### config.mk
export PLATFORM = asap7
export DESIGN_NAME = cache_controller_flat
export DESIGN_NICKNAME = d
export VERILOG_FILES = /design/src/rtl/cache_controller_pkg.sv /design/src/rtl/cache_controller_if.sv /design/src/rtl/cache_controller_tag_array.sv /design/src/rtl/cache_controller.sv /design/src/flat_wrapper.sv
export SDC_FILE = /design/constraint.sdc
export NUM_CORES = 1
export LEC_CHECK = 0
export CORE_UTILIZATION = 64
export CORNER = BC
export CTS_BUF_LIST = BUFx8_ASAP7_75t_R BUFx16f_ASAP7_75t_R
export CTS_CLUSTER_DIAMETER = 5
export DETAILED_ROUTE_END_ITERATION = 12
export DONT_BUFFER_PORTS = 1
export MAX_ROUTING_LAYER = M5
export PLACE_DENSITY = 0.82
export SLEW_MARGIN = 40
export SYNTH_ARGS = -nofsm -noshare
export SYNTH_HDL_FRONTEND = slang
export SYNTH_HIERARCHICAL = 1
export SYNTH_MINIMUM_KEEP_SIZE = 0
export SYNTH_SLANG_ARGS = --single-unit
### constraint.sdc
# times in ps, capacitances in fF
create_clock -name clk -period 500 [get_ports clk]
set_clock_uncertainty 20 [all_clocks]
set_input_delay 100 -clock clk [delete_from_list [all_inputs] [get_ports clk]]
set_output_delay 100 -clock clk [all_outputs]
set_load 1 [all_outputs]
### src/rtl/cache_controller_pkg.sv
// Shared types, geometry and address helpers for the direct-mapped cache controller.
// Pure declarations, no latency of its own.
// No flow control here; consumers own the handshakes.
package cache_controller_pkg;

  localparam int XLEN             = 32;
  localparam int NUM_SETS         = 4;
  localparam int WORDS_PER_LINE   = 8;
  localparam int SET_SIZE         = $clog2(NUM_SETS);
  localparam int WORD_SELECT_SIZE = $clog2(WORDS_PER_LINE);
  localparam int BYTE_SELECT_SIZE = 2;
  localparam int TAG_SIZE         = XLEN - SET_SIZE - WORD_SELECT_SIZE - BYTE_SELECT_SIZE;

  typedef enum logic {LOAD = 1'b0, STORE = 1'b1} memory_operation_e;
  typedef enum logic [1:0] {BYTE = 2'd0, HALF = 2'd1, WORD = 2'd2} memory_operation_size_e;
  typedef enum logic [1:0] {IDLE = 2'd0, LOOKUP = 2'd1, FILL = 2'd2, WRITE_MEM = 2'd3} cache_state_e;

  // Byte address split, MSB first: tag | set | word | byte offset.
  typedef struct packed {
    logic [TAG_SIZE-1:0]         tag;
    logic [SET_SIZE-1:0]         set;
    logic [WORD_SELECT_SIZE-1:0] word;
    logic [BYTE_SELECT_SIZE-1:0] byte_off;
  } addr_t;

  function automatic logic is_misaligned(memory_operation_size_e size,
                                         logic [BYTE_SELECT_SIZE-1:0] off);
    case (size)
      HALF:    return off[0];
      WORD:    return off != '0;
      default: return 1'b0;
    endcase
  endfunction

  // Word-aligned address of word w inside the line that holds a.
  function automatic logic [XLEN-1:0] line_word_addr(addr_t a, logic [WORD_SELECT_SIZE-1:0] w);
    return {a.tag, a.set, w, {BYTE_SELECT_SIZE{1'b0}}};
  endfunction

  // The data-line array returns the selected sub-word right-aligned; clear the unused upper bits.
  function automatic logic [XLEN-1:0] zero_extend(logic [XLEN-1:0] w, memory_operation_size_e size);
    case (size)
      BYTE:    return {{(XLEN-8){1'b0}}, w[7:0]};
      HALF:    return {{(XLEN-16){1'b0}}, w[15:0]};
      default: return w;
    endcase
  endfunction

endpackage

### src/rtl/cache_controller_if.sv
// Bundles the CPU request/response, memory and data-line array signals of the cache controller.
// Wires only, no latency.
// Handshakes: req_valid/req_ready for CPU, mem_req held until mem_ready for memory.
interface cache_controller_if;
  import cache_controller_pkg::*;

  // CPU side
  logic                        req_valid;
  logic                        req_ready;
  memory_operation_e           req_op;
  memory_operation_size_e      req_size;
  logic [XLEN-1:0]             req_addr;
  logic [XLEN-1:0]             req_wdata;
  logic                        resp_valid;
  logic [XLEN-1:0]             resp_rdata;
  logic                        resp_error;
  logic                        flush;
  // Memory side
  logic                        mem_req;
  logic                        mem_we;
  logic [XLEN-1:0]             mem_addr;
  memory_operation_size_e      mem_size;
  logic [XLEN-1:0]             mem_wdata;
  logic                        mem_ready;
  logic [XLEN-1:0]             mem_rdata;
  // Data-line array side
  logic                        dl_perform_write;
  logic [SET_SIZE-1:0]         dl_set;
  memory_operation_size_e      dl_op_size;
  logic [WORD_SELECT_SIZE-1:0] dl_word_select;
  logic [BYTE_SELECT_SIZE-1:0] dl_byte_select;
  logic [XLEN-1:0]             dl_word_to_store;
  logic [XLEN-1:0]             dl_fetched_word;

  // Environment view: CPU, memory and data-line array together.
  modport master (
    output req_valid, req_op, req_size, req_addr, req_wdata, flush,
           mem_ready, mem_rdata, dl_fetched_word,
    input  req_ready, resp_valid, resp_rdata, resp_error,
           mem_req, mem_we, mem_addr, mem_size, mem_wdata,
           dl_perform_write, dl_set, dl_op_size, dl_word_select, dl_byte_select, dl_word_to_store
  );

  // Controller view.
  modport slave (
    input  req_valid, req_op, req_size, req_addr, req_wdata, flush,
           mem_ready, mem_rdata, dl_fetched_word,
    output req_ready, resp_valid, resp_rdata, resp_error,
           mem_req, mem_we, mem_addr, mem_size, mem_wdata,
           dl_perform_write, dl_set, dl_op_size, dl_word_select, dl_byte_select, dl_word_to_store
  );

endinterface

### src/rtl/cache_controller_tag_array.sv
// Per-set tag registers and valid bits for the direct-mapped cache.
// Lookup is combinational; updates land on the next clock edge.
// No backpressure; the controller issues at most one update per cycle.
module cache_tag_array
  import cache_controller_pkg::*;
(
  input  logic                clk,
  input  logic                rst_n,
  input  logic [SET_SIZE-1:0] i_lookup_set,
  output logic [TAG_SIZE-1:0] o_lookup_tag,
  output logic                o_lookup_valid,
  input  logic                i_set_tag,
  input  logic                i_set_valid,
  input  logic                i_clear_valid,
  input  logic                i_flush,
  input  logic [SET_SIZE-1:0] i_wr_set,
  input  logic [TAG_SIZE-1:0] i_wr_tag
);

  logic [TAG_SIZE-1:0] r_tag [NUM_SETS];
  logic [NUM_SETS-1:0] r_valid;

  // Tags need no reset: a line is only trusted once its valid bit is set.
  always_ff @(posedge clk) begin
    if (i_set_tag) r_tag[i_wr_set] <= i_wr_tag;
  end

  // Valid bits: flush clears everything, otherwise per-set clear on miss / set on fill completion.
  always_ff @(posedge clk or negedge rst_n) begin
    if (!rst_n) begin
      r_valid <= '0;
    end else if (i_flush) begin
      r_valid <= '0;
    end else if (i_clear_valid) begin
      r_valid[i_wr_set] <= 1'b0;
    end else if (i_set_valid) begin
      r_valid[i_wr_set] <= 1'b1;
    end
  end

  assign o_lookup_tag   = r_tag[i_lookup_set];
  assign o_lookup_valid = r_valid[i_lookup_set];

endmodule

### src/rtl/cache_controller.sv
// Direct-mapped write-through/write-allocate cache control FSM in front of the data-line array.
// Load hit responds 1 cycle after transfer; a miss fills 8 words then replays as a hit.
// req_ready only in IDLE; mem_req and its address/data are held stable until mem_ready.
module cache_controller
  import cache_controller_pkg::*;
(
  input  logic               clk,
  input  logic               rst_n,
  cache_controller_if.slave  bus
);

  cache_state_e                r_state;
  memory_operation_e           r_op;
  memory_operation_size_e      r_size;
  addr_t                       r_addr;
  logic [XLEN-1:0]             r_wdata;
  logic [WORD_SELECT_SIZE-1:0] r_cnt;
  logic                        r_mem_req;
  logic                        r_mem_we;
  logic [XLEN-1:0]             r_mem_addr;
  memory_operation_size_e      r_mem_size;
  logic [XLEN-1:0]             r_mem_wdata;

  logic [TAG_SIZE-1:0]         w_lookup_tag;
  logic                        w_lookup_valid;
  logic                        w_in_lookup;
  logic                        w_in_fill;
  logic                        w_misaligned;
  logic                        w_hit;
  logic                        w_load_hit;
  logic                        w_store_hit;
  logic                        w_miss;
  logic                        w_fill_beat;
  logic                        w_fill_last;
  logic                        w_flush;
  logic [WORD_SELECT_SIZE-1:0] w_next_cnt;

  assign w_in_lookup  = (r_state == LOOKUP);
  assign w_in_fill    = (r_state == FILL);
  assign w_misaligned = is_misaligned(r_size, r_addr.byte_off);
  assign w_hit        = w_lookup_valid && (w_lookup_tag == r_addr.tag);
  assign w_load_hit   = w_in_lookup && !w_misaligned && w_hit && (r_op == LOAD);
  assign w_store_hit  = w_in_lookup && !w_misaligned && w_hit && (r_op == STORE);
  assign w_miss       = w_in_lookup && !w_misaligned && !w_hit;
  assign w_fill_beat  = w_in_fill && bus.mem_ready;
  assign w_fill_last  = w_fill_beat && (r_cnt == WORD_SELECT_SIZE'(WORDS_PER_LINE - 1));
  assign w_next_cnt   = r_cnt + 1'b1;
  // A request arriving together with flush wins; the flush is dropped.
  assign w_flush      = (r_state == IDLE) && bus.flush && !bus.req_valid;

  cache_tag_array u_tags (
    .clk            (clk),
    .rst_n          (rst_n),
    .i_lookup_set   (r_addr.set),
    .o_lookup_tag   (w_lookup_tag),
    .o_lookup_valid (w_lookup_valid),
    .i_set_tag      (w_miss),
    .i_set_valid    (w_fill_last),
    .i_clear_valid  (w_miss),
    .i_flush        (w_flush),
    .i_wr_set       (r_addr.set),
    .i_wr_tag       (r_addr.tag)
  );

  // Main FSM: captures the request, sequences line fills and write-through, registers memory outputs.
  always_ff @(posedge clk or negedge rst_n) begin
    if (!rst_n) begin
      r_state     <= IDLE;
      r_op        <= LOAD;
      r_size      <= BYTE;
      r_addr      <= '0;
      r_wdata     <= '0;
      r_cnt       <= '0;
      r_mem_req   <= 1'b0;
      r_mem_we    <= 1'b0;
      r_mem_addr  <= '0;
      r_mem_size  <= BYTE;
      r_mem_wdata <= '0;
    end else begin
      case (r_state)
        IDLE: begin
          if (bus.req_valid) begin
            r_op    <= bus.req_op;
            r_size  <= bus.req_size;
            r_addr  <= addr_t'(bus.req_addr);
            r_wdata <= bus.req_wdata;
            r_state <= LOOKUP;
          end
        end
        LOOKUP: begin
          if (w_misaligned) begin
            r_state <= IDLE;
          end else if (w_hit) begin
            if (r_op == STORE) begin
              r_mem_req   <= 1'b1;
              r_mem_we    <= 1'b1;
              r_mem_addr  <= r_addr;
              r_mem_size  <= r_size;
              r_mem_wdata <= r_wdata;
              r_state     <= WRITE_MEM;
            end else begin
              r_state <= IDLE;
            end
          end else begin
            r_cnt       <= '0;
            r_mem_req   <= 1'b1;
            r_mem_we    <= 1'b0;
            r_mem_addr  <= line_word_addr(r_addr, '0);
            r_mem_size  <= WORD;
            r_mem_wdata <= r_wdata;
            r_state     <= FILL;
          end
        end
        FILL: begin
          if (bus.mem_ready) begin
            r_cnt      <= w_next_cnt;
            r_mem_addr <= line_word_addr(r_addr, w_next_cnt);
            if (r_cnt == WORD_SELECT_SIZE'(WORDS_PER_LINE - 1)) begin
              // Line complete: go back to LOOKUP so the request replays as a hit.
              r_mem_req <= 1'b0;
              r_state   <= LOOKUP;
            end
          end
        end
        WRITE_MEM: begin
          if (bus.mem_ready) begin
            r_mem_req <= 1'b0;
            r_mem_we  <= 1'b0;
            r_state   <= IDLE;
          end
        end
        default: r_state <= IDLE;
      endcase
    end
  end

  assign bus.req_ready  = (r_state == IDLE);
  assign bus.resp_valid = (w_in_lookup && w_misaligned) || w_load_hit
                        || ((r_state == WRITE_MEM) && bus.mem_ready);
  assign bus.resp_error = w_in_lookup && w_misaligned;
  assign bus.resp_rdata = w_load_hit ? zero_extend(bus.dl_fetched_word, r_size) : '0;

  assign bus.mem_req   = r_mem_req;
  assign bus.mem_we    = r_mem_we;
  assign bus.mem_addr  = r_mem_addr;
  assign bus.mem_size  = r_mem_size;
  assign bus.mem_wdata = r_mem_wdata;

  // During a fill the data-line port writes whole words at the fill counter; otherwise it follows the request.
  assign bus.dl_perform_write = w_fill_beat || w_store_hit;
  assign bus.dl_set           = r_addr.set;
  assign bus.dl_op_size       = w_in_fill ? WORD : r_size;
  assign bus.dl_word_select   = w_in_fill ? r_cnt : r_addr.word;
  assign bus.dl_byte_select   = w_in_fill ? '0 : r_addr.byte_off;
  assign bus.dl_word_to_store = w_in_fill ? bus.mem_rdata : r_wdata;

endmodule

### src/flat_wrapper.sv
// flat-port wrapper written by rule: the top's interface ports become plain ports
module cache_controller_flat import cache_controller_pkg::*;
  (clk, rst_n, bus_req_valid, bus_req_op, bus_req_size, bus_req_addr, bus_req_wdata, bus_flush, bus_mem_ready, bus_mem_rdata, bus_dl_fetched_word, bus_req_ready, bus_resp_valid, bus_resp_rdata, bus_resp_error, bus_mem_req, bus_mem_we, bus_mem_addr, bus_mem_size, bus_mem_wdata, bus_dl_perform_write, bus_dl_set, bus_dl_op_size, bus_dl_word_select, bus_dl_byte_select, bus_dl_word_to_store);
  cache_controller_if bus_i ();
  input  logic clk;
  input  logic rst_n;
  input wire logic [$bits(bus_i.req_valid)-1:0] bus_req_valid;
  input wire logic [$bits(bus_i.req_op)-1:0] bus_req_op;
  input wire logic [$bits(bus_i.req_size)-1:0] bus_req_size;
  input wire logic [$bits(bus_i.req_addr)-1:0] bus_req_addr;
  input wire logic [$bits(bus_i.req_wdata)-1:0] bus_req_wdata;
  input wire logic [$bits(bus_i.flush)-1:0] bus_flush;
  input wire logic [$bits(bus_i.mem_ready)-1:0] bus_mem_ready;
  input wire logic [$bits(bus_i.mem_rdata)-1:0] bus_mem_rdata;
  input wire logic [$bits(bus_i.dl_fetched_word)-1:0] bus_dl_fetched_word;
  output wire logic [$bits(bus_i.req_ready)-1:0] bus_req_ready;
  output wire logic [$bits(bus_i.resp_valid)-1:0] bus_resp_valid;
  output wire logic [$bits(bus_i.resp_rdata)-1:0] bus_resp_rdata;
  output wire logic [$bits(bus_i.resp_error)-1:0] bus_resp_error;
  output wire logic [$bits(bus_i.mem_req)-1:0] bus_mem_req;
  output wire logic [$bits(bus_i.mem_we)-1:0] bus_mem_we;
  output wire logic [$bits(bus_i.mem_addr)-1:0] bus_mem_addr;
  output wire logic [$bits(bus_i.mem_size)-1:0] bus_mem_size;
  output wire logic [$bits(bus_i.mem_wdata)-1:0] bus_mem_wdata;
  output wire logic [$bits(bus_i.dl_perform_write)-1:0] bus_dl_perform_write;
  output wire logic [$bits(bus_i.dl_set)-1:0] bus_dl_set;
  output wire logic [$bits(bus_i.dl_op_size)-1:0] bus_dl_op_size;
  output wire logic [$bits(bus_i.dl_word_select)-1:0] bus_dl_word_select;
  output wire logic [$bits(bus_i.dl_byte_select)-1:0] bus_dl_byte_select;
  output wire logic [$bits(bus_i.dl_word_to_store)-1:0] bus_dl_word_to_store;
  assign bus_i.req_valid = bus_req_valid;
  assign bus_i.req_op = bus_req_op;
  assign bus_i.req_size = bus_req_size;
  assign bus_i.req_addr = bus_req_addr;
  assign bus_i.req_wdata = bus_req_wdata;
  assign bus_i.flush = bus_flush;
  assign bus_i.mem_ready = bus_mem_ready;
  assign bus_i.mem_rdata = bus_mem_rdata;
  assign bus_i.dl_fetched_word = bus_dl_fetched_word;
  assign bus_req_ready = bus_i.req_ready;
  assign bus_resp_valid = bus_i.resp_valid;
  assign bus_resp_rdata = bus_i.resp_rdata;
  assign bus_resp_error = bus_i.resp_error;
  assign bus_mem_req = bus_i.mem_req;
  assign bus_mem_we = bus_i.mem_we;
  assign bus_mem_addr = bus_i.mem_addr;
  assign bus_mem_size = bus_i.mem_size;
  assign bus_mem_wdata = bus_i.mem_wdata;
  assign bus_dl_perform_write = bus_i.dl_perform_write;
  assign bus_dl_set = bus_i.dl_set;
  assign bus_dl_op_size = bus_i.dl_op_size;
  assign bus_dl_word_select = bus_i.dl_word_select;
  assign bus_dl_byte_select = bus_i.dl_byte_select;
  assign bus_dl_word_to_store = bus_i.dl_word_to_store;
  cache_controller u_core (.clk(clk), .rst_n(rst_n), .bus(bus_i));
endmodule
-- After elaboration in Yosys (flattened, before gate mapping)
Memory sizes are Yosys's and may differ from the RTL's.
Index checks and enable logic that the tools add are counted.
- mux-type cells: 47
- add/sub/neg operators: 1
- reductions and logical operators: 33
- bitwise logic cells: 5
- $lt $le $gt $ge: 2
- equal/unequal tests: 15
- operators with widths (cell ; count):
    32-bit 2-to-1 mux ; 8
    32-bit one-hot mux with 2 select lines ; 2
    25-bit == test ; 1
    2-bit 2-to-1 mux ; 11
    4-bit AND reduction ; 4
    1-bit logical AND ; 13
    1-bit 2-to-1 mux ; 12
    3-bit 2-to-1 mux ; 4
    4-bit 2-to-1 mux ; 3
    2-bit != test, second input constant ; 6
    2-bit one-hot mux with 4 select lines ; 1
    2-bit == test, second input constant ; 3
    3-bit one-hot mux with 2 select lines ; 1
    6-bit AND reduction ; 1
    2-bit nonzero test ; 3
    3-bit nonzero test ; 2
    4-bit AND ; 1
    2-bit by 1-bit == test with 1-bit output, second input constant ; 2
    2-bit zero test ; 2
    4-bit NOT ; 1
    4-bit bitwise OR ; 1
    1-bit one-hot mux with 2 select lines ; 2
    3-bit by 1-bit adder with 3-bit output, second input constant ; 1
    3-bit == test, second input constant ; 1
    12 further kinds ; 17
- output and inout port bits: 145
- memories: 1
- word-level logic and storage cells: 119
- bits in registers: 144
- RAM bits: 100
- input port bits: 136
- memories (name ; depth ; bits a word ; read ports ; clocked after Yosys merged registers in ; write ports ; RTL line ; source):
    u_core.u_tags.r_tag ; 4 ; 25 ; 1 ; 0 ; 1 ; cache_controller_tag_array.sv:20 ; logic [TAG_SIZE-1:0] r_tag [NUM_SETS];

-- Depth between registers and ports, before layout
Gate-level depths: netlist of run 1.
- depth in word-level cells: 8
- gate-level depth with buffers: 17
- depth with buffers taken out: 13

-- By module
Netlist of run 1, hierarchy kept.
- by module, submodules not included (module ; cells each ; seq. area each (sq um) ; instances ; area an instance (sq um)):
    cache_controller ; 807 ; 53.071 ; 1 ; 112.514
    cache_tag_array ; 583 ; 30.676 ; 1 ; 72.448

-- Worst setup path before layout of run 1
No wires, ideal clock.
- path kind: reg2out
- from: register u_core.r_addr, in the netlist u_core/bus.dl_set[1]
- to: output bus_resp_rdata[14]
- data required time: 380.0 ps
- slack: 44.4 ps
- stages on the path, launching flop included: 14
- arrival time: 335.6 ps
- buffers on the path: 4
- path through: DFFASRHQNx1 -> INVx1 -> BUFx3 -> BUFx6f -> BUFx3 -> OA211x2 -> AO21x1 -> XNOR2x1 -> OR4x1 -> OR5x1 -> NOR3x1 -> AND4x2 -> BUFx6f -> AND3x2
- word-level cells in the longest chain between the ends: 6
- elaborated cells on any way between the ends: 8
- those cells by class: eq/ne (1); mux (3); reduce/logical (3); memory (1)
- ends and longest elaborated chain (element ; RTL line ; source):
    from (decl) ; cache_controller.sv:15 ; addr_t r_addr;
    from (signal assigned) ; cache_controller.sv:85 ; r_addr <= addr_t'(bus.req_addr);
    memory read 4 x 25 bit ; -- ;
    via u_core.w_lookup_tag[5] ; cache_controller.sv:24 ; logic [TAG_SIZE-1:0] w_lookup_tag;
    25-bit == test ; cache_controller.sv:41 ; assign w_hit = w_lookup_valid && (w_lookup_tag == r_addr.tag);
    1-bit logical AND ; cache_controller.sv:41 ;
    1-bit logical AND (2 in a row) ; cache_controller.sv:42 ; assign w_load_hit = w_in_lookup && !w_misaligned && w_hit && (r_op == LOAD);
    32-bit 2-to-1 mux ; cache_controller.sv:141 ; assign bus.resp_rdata = w_load_hit ? zero_extend(bus.dl_fetched_word, r_size) : '0;
    to (decl) ; flat_wrapper.sv:18 ; output wire logic [$bits(bus_i.resp_rdata)-1:0] bus_resp_rdata;
The timed path passes the listed nets, and every way through them passes these cells. The select of a mux whose other input is x is not followed.

-- Worst setup path after layout of run 1
Ends and elaborated chain as after synthesis.

==> results.toml, run 1 <==
[yosys]
synth_flop_cell = "DFFASRHQNx1"
netlist-cell-type-count = 46
synth_area_um2 = 185
synth-seq-area-share = 0.453
yosysWarningCount = 34
ys_ff_latch = 244
syn_avg_cell_area_um2 = 0.133
async_flop_share = 0.590
netlist_instances = 1390

[pwr]
power.total_w = 0.00472
power_leakage_nw = 102
power-per-cell-area_nw_per_um2 = 23500
peakVddDrop_uv = 6950

[timing]
maxSlewViolCount = 0
hold_violations = 0
final.period_utilization = 1.01
max_freq_mhz = 1970
setup_ws_ps = -7.07
setup_viol = 30
rsz0062_at_grt = "true"
layout_min_cycle_time_ps = 507
slew_headroom = 0.483
worst_pin_slew_ps = 165

[route]
drtPass1Iterations = 4
via_count = 13195
drtAntennaViolNets = 0
first_iter_violations = 467
routedWlPerCell_um = 2.51
drc = 0
routed_wl_mm = 4.16
viasPerCell = 7.97

[cts]
cts_num_sinks = 244
cts_max_level = 2
cts.clk_slew.worst_paths_ps = 11
clk_latency_ps = 62
clockBufferDepth = 3
root_buffer = "BUFx8"
cts_tree = "done"
cts_made_buffers = 35

[place]
portBuffers = 0
dp_hpwl_mm = 2.80
gp_congestion = 0.638
placement.cell_area_um2 = 188

[status]
status = "complete, but fails checks"
violations = "setup timing"

[die]
num_rows = 62
initial_core_util = 0.652
io_pins = 281
die_h_um = 19
core_um2 = 284
die_area_um2 = 361
die_x_um = 19

[setup_path]
cp.required_ps = 380
cp_num_buf_inv = 2
critPathArrivalTime_ps = 387
max_stage_delay_ps = 49
crit_family = "simple AND/OR/NAND/NOR gates"
end_kind = "output pin"
crit_path_start_kind = "flip-flop"
crit_chain = "INVx3, BUFx4, OA211x2, AO21x1, XNOR2x1, OR4x1, OR5x1, NOR3x2, AND4x2, AND3x2"
path_class = "reg2out"
slowest_stage = "DFFASRHQNx1"
path_max_fanout = 8

[cells_and_area]
num-nets-final = 1642
syn2layout_area_growth_pct = 8.76
drive_above_1_share = 0.194
antennaDiodeCount = 0
layout_common_cells = "AO21x1 (262), INVx1 (196), DFFASRHQNx1 (144), TIEHIx1 (144), NOR2x1 (135)"
final_common_cell = "AO21x1"
final_design_area_no_fill_um2 = 201

[grt]
gr-usage-all-layers = 0.173
overflow = 0
grt_pass1_vias = 11525
grt_pass1_wl_mm = 6.25
grt_start_max_net_pins = 145

[run]
maxCapViolCount = 0

[min_path]
min_path_type = "in2async"
## report_power, final
group          switching [W]  internal (W)
Sequential          0.000324       0.00132
Clock               0.000293      0.000401
Combinational        0.00126       0.00113
Total                0.00187       0.00285
## kinds of logic after synthesis
logic type	count (synthesis)	share of synthesized area
AOI/OAI and AO/OA	480	0.259
DFF	244	0.453
xor gates and xnor gates	18	0.0159
buffers and inverters	293	0.0933
and+or+nand+nor	353	0.178
other	2	0.000473
## layer usage
layer,vias to the layer above,track usage,wire length (µm)
M1,4704,-,-
M2,7047,0.316,1430
M3,1205,0.257,1950
M4,239,0.0394,561
M5,0,0.0416,215
M6,0,-,0
M7,-,-,0
## state kept, by name, summed over array words and instances, names as in the netlist, 3 cells and up
register	cells
u_core/u_tags/r_valid	4
u_core/bus.mem_addr	32
u_core/r_addr	30
u_core/u_tags/r_tag	100
u_core/r_cnt	3
u_core/r_wdata	32
u_core/bus.mem_wdata	32
## synthesized netlist by cell type, types with 3 or more instances
cell | number | area share
AO21x1 | 264 | 0.12
INVx1 | 189 | 0.045
DFFASRHQNx1 | 144 | 0.30
NOR2x1 | 136 | 0.064
DFFHQNx1 | 100 | 0.16
OA21x2 | 90 | 0.050
NAND2x1 | 67 | 0.032
AOI21x1 | 64 | 0.040
BUFx2 | 63 | 0.025
AND4x1 | 59 | 0.033
AND2x2 | 37 | 0.017
OA211x2 | 27 | 0.017
BUFx3 | 25 | 0.012
AND3x1 | 18 | 0.0085
BUFx6f | 14 | 0.011
OAI21x1 | 9 | 0.0057
XNOR2x2 | 9 | 0.0078
OR2x2 | 6 | 0.0028
OR3x1 | 6 | 0.0028
OR4x1 | 6 | 0.0033
AOI211x1 | 5 | 0.0047
XOR2x2 | 5 | 0.0043
AO22x1 | 4 | 0.0028
OAI22x1 | 4 | 0.0032
XNOR2x1 | 4 | 0.0038
OR5x1 | 3 | 0.0019
## metrics by stage
stage / setup TNS [ps] / utilization / setup slack [ps] / hold slack [ps] / std cells
floorplan: 0 / - / 44.4 / 17.6 / 1532
global placement: 0 / 0.663 / 38.4 / 19.1 / 1570
detailed placement: 0 / 0.663 / 33.2 / 19.2 / 1570
CTS: 0 / 0.700 / 0.0217 / 0.277 / 1642
global route: -278 / 0.709 / -14.0 / -0.165 / 1656
finish: -75.4 / 0.709 / -7.07 / 2.95 / 1656
## final cells by class
class,count,area [µm²]
clock buffers,42,7.49
clock inverters,21,1.28
fillers,1446,82.7
inverters,191,8.50
multi-input cells,853,84.8
flip-flops and latches,244,83.7
well taps,124,3.62
tie cells,144,6.30
repair buffers,36,5.37
repair inverters,1,0.0437
## worst paths after layout
path	from	depth (start not counted)	slack (ps)	end
min in group clk	bus_req_addr[16]	1	19	u_core/r_addr[16]
hold reg to reg	u_core/bus.mem_size[0]	1	20	u_core/bus.mem_size[0]
max in group asynchronous	rst_n	1	379	u_core/r_addr[12]
setup reg to reg	u_core/bus.dl_set[1]	13	36	u_core/bus.mem_size[1]
setup / recovery	u_core/bus.dl_set[1]	10	-7	bus_resp_rdata[14]
hold / removal	rst_n	0	3	u_core/r_wdata[9]
## worst register-to-register path: cells and delay by family, from the launching register on
family	cells	stage delay, ps
AOI/OAI and AO/OA	3	88
xor gates and xnor gates	1	27
buffers and inverters	4	99
and+or+nand+nor	5	177
DFF	1	49
## what timing repair did
item,4_1_cts,5_1_grt
setup endpoints to repair,32,33
hold buffers,0,2
endpoints found under the hold margin,0,7
setup buffers,5,5
pin swaps,6,14
cloned,4,4
resized for setup,10,10
No activity file was read; power rests on OpenSTA's default activity.
==> run 2, diff against run 1 <==
Settings changed: SYNTH_HIERARCHICAL 1 to unset, SYNTH_MINIMUM_KEEP_SIZE 0 to unset.
==> run 2 against run 1 <==
Synthesized cell count shrank 3.2%. The run still ends with setup timing unresolved. Count of clock-buffer cells in the layout shrank 1. Via count shrank 3.9%. Highest routed layer unchanged. Register-to-register slack gained 19 ps.
==> results.toml, run 2 <==
[status]
status = "complete, but fails checks"
violations = "setup timing"

[timing]
hold_violations = 0
final.period_utilization = 1.00
setup_ws_ps = -1.51
hold_slack_ps = 3.13
slew_headroom = 0.441
fin_tns_setup_ps = -10.9
worst_pin_slew_ps = 179
maxSlewViolCount = 0
max_freq_mhz = 1990
layout_min_cycle_time_ps = 502
setup_viol = 11
rsz0062_at_grt = "true"

[die]
core_um2 = 282
die_h_um = 18.9
initial_core_util = 0.649
num_rows = 62
io_pins = 281
die_area_um2 = 358
die_x_um = 18.9

[cells_and_area]
largest_register_ffs = 100
seq_area_um2 = 83.7
layout_common_cells = "AO21x1 (185), DFFASRHQNx1 (144), TIEHIx1 (144)"
num-nets-final = 1603
antennaDiodeCount = 0
syn2layout_area_growth_pct = 9.26
final_design_area_no_fill_um2 = 200
largest-register = "u_core.u_tags.r_tag"
final_common_cell = "AO21x1"
drive_above_1_share = 0.205
multi_input_area_um2 = 84.1
nFillCells = 1418

[grt]
grt_start_max_net_pins = 145
grt_pass1_vias = 11126
overflow = 0
grt_pass1_wl_mm = 6.00
gr-usage-all-layers = 0.168

[yosys]
syn_avg_cell_area_um2 = 0.136
synth_area_um2 = 183
synth-seq-area-share = 0.458
ys_ff_latch = 244
synth_top_area_frac = 0.298
synth_top_area_cell = "DFFASRHQNx1"
synth_flop_cell = "DFFASRHQNx1"
yosysWarningCount = 1
synth_area_leaders = "DFFASRHQNx1 (30%), DFFHQNx1 (16%), AO21x1 (8.8%)"
async_flop_share = 0.590
synth_commonest_cells = "AO21x1 (185), DFFASRHQNx1 (144), INVx1 (139)"
netlist_instances = 1346
yosysMostFrequentCell = "AO21x1"
netlist-cell-type-count = 33

[cts]
cts_max_level = 2
cts_tree = "done"
clockBufferDepth = 3
cts.clk_slew.worst_paths_ps = 12
root_buffer = "BUFx8"
clk_latency_ps = 61
cts_made_buffers = 35
cts_num_sinks = 244

[route]
wl_m3_mm = 1.79
routedWlPerCell_um = 2.48
m4WireLength_um = 567
first_iter_violations = 372
viasPerCell = 7.84
drtPass1Iterations = 4
drtAntennaViolNets = 0
drc = 0
routed_wl_mm = 4.01
m2_length_mm = 1.46
via_count = 12682

[setup_path]
path_max_fanout = 46
end_kind = "output pin"
crit_chain = "BUFx6f, OA211x2, OR3x1, AO211x2, OR5x1, OR5x2, AOI211x1, BUFx3, AND2x2"
reg2reg_slack_ps = 54
cp_num_buf_inv = 2
cp.required_ps = 380
critPathArrivalTime_ps = 382
crit_family = "simple AND/OR/NAND/NOR gates"
max_stage_delay_ps = 50
slowest_stage = "OR5x2"
path_class = "reg2out"
crit_path_start_kind = "flip-flop"

[min_path]
min_path_type = "in2async"

[pwr]
power.total_w = 0.00456
p_seq_frac = 0.374
p_clk_frac = 0.155
power_leakage_nw = 103
p_sw_frac = 0.384
power-per-cell-area_nw_per_um2 = 22800
switching_power_w = 0.00175
peakVddDrop_uv = 7240
power.internal_w = 0.00281
combPwrFrac = 0.471

[run]
maxCapViolCount = 0

[place]
dp_hpwl_mm = 2.76
placement.cell_area_um2 = 186
gp_congestion = 0.656
portBuffers = 0
run 2: cell count changes after synthesis, sizes merged, moves of 20 or more:
| cell | before | now |
|---|---|---|
| AO21 | 266 | 185 |
| INV | 191 | 139 |
| AND3 | 21 | 120 |
| AND4 | 60 | 0 |
| AOI21 | 64 | 118 |
| NOR2 | 138 | 118 |
run 2: per-layer routing:
metal  global-route usage  up-vias  part of all wire
M1                      -     4592                 -
M2                  0.325     6798              0.36
M3                  0.231     1104              0.45
M4                 0.0439      188              0.14
M5                 0.0407        0             0.047
M6                      -        0                 0
M7                      -        -                 0
run 2: cells by family (layout without fill, tap and decap cells):
family	after synthesis	in the layout	synth area share
other	1	144	0.000239
xor gates and xnor gates	10	10	0.00876
AOI/OAI and AO/OA	445	445	0.254
buffers and inverters	252	256	0.0842
and+or+nand+nor	394	394	0.195
DFF	244	244	0.458
run 2: stage by stage:
stage	worst slack [ps]	instances	util
after CTS	0.305	1591	0.696
after detailed placement	43.3	1526	0.661
final	-1.51	1617	0.709
after global routing	-9.90	1617	0.709
after global placement	44.9	1526	0.661
after floorplan	84.7	1489	-
run 2: repair_timing:
action	4_1_cts	5_1_grt
resized for setup	8	13
setup buffers	2	13
hold buffers	0	4
endpoints found under the hold margin	0	13
pin swaps	2	4
gates cloned	0	6
setup endpoints to repair	34	33
run 2: layout make-up:
cell class	instances	area share
inverters	139	0.0305
multi-input cells	849	0.421
well taps	124	0.0181
repair buffers	54	0.0327
clock buffers	41	0.0366
clock inverters	22	0.0112
tie cells	144	0.0315
flip-flops and latches	244	0.419
run 2: power groups by stage:
stage / Clock (W) / Combinational, W / Sequential [W]
after global placement: 0 / 0.00202 / 0.00171
final: 0.000706 / 0.00215 / 0.00170
after detailed placement: 0 / 0.00205 / 0.00171
after global routing: 0.000731 / 0.00224 / 0.00172
after CTS: 0.000707 / 0.00206 / 0.00170
after floorplan: 0 / 0.00199 / 0.00161
run 2: worst paths after layout:
check,startpoint,endpoint,cells past startpoint
min reg2reg,u_core.u_tags.r_tag[0][6],u_core.u_tags.r_tag[0][6],1
max reg2reg,u_core.bus.dl_set[1],u_core.bus.mem_wdata[19],12
max in group asynchronous,rst_n,u_core.bus.mem_addr[17],1
min,rst_n,u_core.bus.mem_wdata[28],0
min in group clk,u_core.u_tags.r_tag[0][6],u_core.u_tags.r_tag[0][6],1
max,u_core.bus.dl_set[0],bus_resp_rdata[8],9
run 2: worst register-to-register path: stages (launching register included):
cell and delay, ps:
DFFASRHQNx1 56, BUFx6f 24, BUFx4 29, AND2x2 19, AO21x1 16, AO32x1 24, AO211x2 17, OR4x1 31
OR5x2 52, BUFx3 38, NAND2x2 63, BUFx3 38, AOI21x1 13
==> run 3, diff against run 2 <==
Settings changed: CORE_ASPECT_RATIO set to 1.4.
Clock period 500 ps to 490 ps, I/O delays scaled along.
==> run 3 against run 2 <==
The run still ends with setup timing unresolved. Sequential power barely moved. Clock power fell by 14%. Critical path depth rose by 2. Final cell count rose by 0.19%. Non-clock buffer count fell by 10. Register-to-register slack improved by 11 ps. Worst hold slack improved by 3.4 ps. Combinational power rose by 2%. Count of clock-buffer cells in the layout fell by 8. First-iteration DRC count fell by 6.2%. Wire length rose by 3.0%.
==> results.toml, run 3 (synthesis results as in run 2) <==
[route]
routedWlPerCell_um = 2.55
drc = 0
first_iter_violations = 349
routed_wl_mm = 4.13
viasPerCell = 7.83
via_count = 12679
drtAntennaViolNets = 0
drtPass1Iterations = 4

[cells_and_area]
finish.utilization = 0.705
syn2layout_area_growth_pct = 8.26
final_common_cell = "AO21x1"
antennaDiodeCount = 0
largest_register_ffs = 100
num-nets-final = 1588
fin_cells = 1620
layout_common_cells = "AO21x1 (185), INVx1 (150), DFFASRHQNx1 (144), TIEHIx1 (144), AND3x1 (119)"
largest-register = "u_core.u_tags.r_tag"
drive_above_1_share = 0.191

[setup_path]
reg2reg_slack_ps = 65
end_kind = "output pin"
cp_num_buf_inv = 3
rr_worst_depth = 12
path_max_fanout = 18
crit_path_start_kind = "flip-flop"
max_stage_delay_ps = 46
crit_chain = "BUFx10, BUFx12f, NAND2x1, OA211x2, OA21x2, OR4x1, OR5x1, OR5x2, BUFx6f, NOR3x2, AND2x2"
cp.required_ps = 372
reg2reg_to = "u_core.bus.mem_wdata[23]"
r2r-start = "u_core.bus.dl_set[1]"
crit_family = "simple AND/OR/NAND/NOR gates"
path_class = "reg2out"
critPathArrivalTime_ps = 380
slowest_stage = "DFFASRHQNx1"

[pwr]
power-per-cell-area_nw_per_um2 = 22900
power_leakage_nw = 101
switching_power_w = 0.00177
p_seq_frac = 0.381
peakVddDrop_uv = 5790
combPwrFrac = 0.484
power.internal_w = 0.00278
power.total_w = 0.00454
p_sw_frac = 0.389
p_clk_frac = 0.134

[cts]
cts_tree = "done"
cts_num_sinks = 244
cts_max_level = 1
root_buffer = "BUFx8"
clockBufferDepth = 3
cts_made_buffers = 29
clk_latency_ps = 64
cts.clk_slew.worst_paths_ps = 13

[status]
violations = "setup timing"
status = "complete, but fails checks"

[grt]
grt_start_max_net_pins = 144
grt_pass1_wl_mm = 6.29
use_m3 = 0.289
use_m2 = 0.284
overflow = 0
top_usage_layer = "M3"
grt_util_m4 = 0.0518
gr-usage-all-layers = 0.177
grt_pass1_vias = 11781

[timing]
setup_viol = 25
worst_pin_slew_ps = 229
layout_min_cycle_time_ps = 498
hold_violations = 0
setup_ws_ps = -7.62
maxSlewViolCount = 0
max_freq_mhz = 2010
slew_headroom = 0.286
rsz0062_at_grt = "true"
final.period_utilization = 1.02

[die]
die_x_um = 16.3
core_um2 = 281
num_rows = 73
die_h_um = 22.0
initial_core_util = 0.651
die_area_um2 = 359
io_pins = 281

[place]
preCtsSetupSlack_ps = 27.4
gp_congestion = 0.654
dp_hpwl_mm = 2.84
dp_cells = 1549
portBuffers = 0

[run]
maxCapViolCount = 0

[min_path]
min_path_type = "in2async"
## run 3: metrics by stage
stage | TNS [ps] | area, µm² | hold WS [ps]
4_1_cts | -73.9 | 197 | 1.28
5_1_grt | -431 | 198 | 2.38
6_report | -131 | 198 | 6.51
3_5_place_dp | 0 | 187 | 15.4
3_3_place_gp | 0 | 187 | 14.9
2_1_floorplan | 0 | 189 | 14.0
## run 3: routing by layer
layer / wire length, µm / vias to the layer above
M1: - / 4559
M2: 1300 / 6937
M3: 2100 / 987
M4: 529 / 196
M5: 201 / 0
M6: 0 / 0
M7: 0 / -
## run 3: repair_timing
item                                    in CTS  in global routing
endpoints found under the setup margin      34                 33
cloned                                       3                  0
pin swaps                                   13                  2
gates resized for setup                     20                  2
hold endpoints to repair                     2                 38
hold buffers                                 1                  1
setup buffers                                9                  1
## run 3: power groups by stage
stage	combinational, W	sequential [W]	clock, W
2_1_floorplan	0.00203	0.00164	0
3_3_place_gp	0.00208	0.00174	0
3_5_place_dp	0.00211	0.00175	0
4_1_cts	0.00217	0.00173	0.000609
5_1_grt	0.00229	0.00175	0.000635
6_report	0.00220	0.00173	0.000609
## run 3: worst max path at each step
stage	from	endpoint	slack [ps]	cells past startpoint
detailed placement	u_core.bus.dl_set[1]	bus_resp_rdata[20]	27	10
floorplan	u_core.bus.dl_set[1]	bus_resp_rdata[10]	77	12
global placement	u_core.bus.dl_set[1]	bus_resp_rdata[31]	30	10
CTS	u_core.bus.dl_set[1]	bus_resp_rdata[3]	-5	11
finish	u_core.bus.dl_set[1]	bus_resp_rdata[17]	-8	11
global route	u_core.bus.dl_set[1]	bus_resp_rdata[4]	-17	11
## run 3: cell type report
| type | count | area [µm²] |
|---|---|---|
| Multi-Input combinational cell | 850 | 84.5 |
| Sequential cell | 244 | 83.7 |
| Fill cell | 1467 | 82.8 |
| Tie cell | 144 | 6.30 |
| Inverter | 139 | 6.09 |
| Timing Repair Buffer | 44 | 5.96 |
| Clock buffer | 33 | 5.92 |
| Tap cell | 146 | 4.26 |
| Clock inverter | 20 | 1.36 |
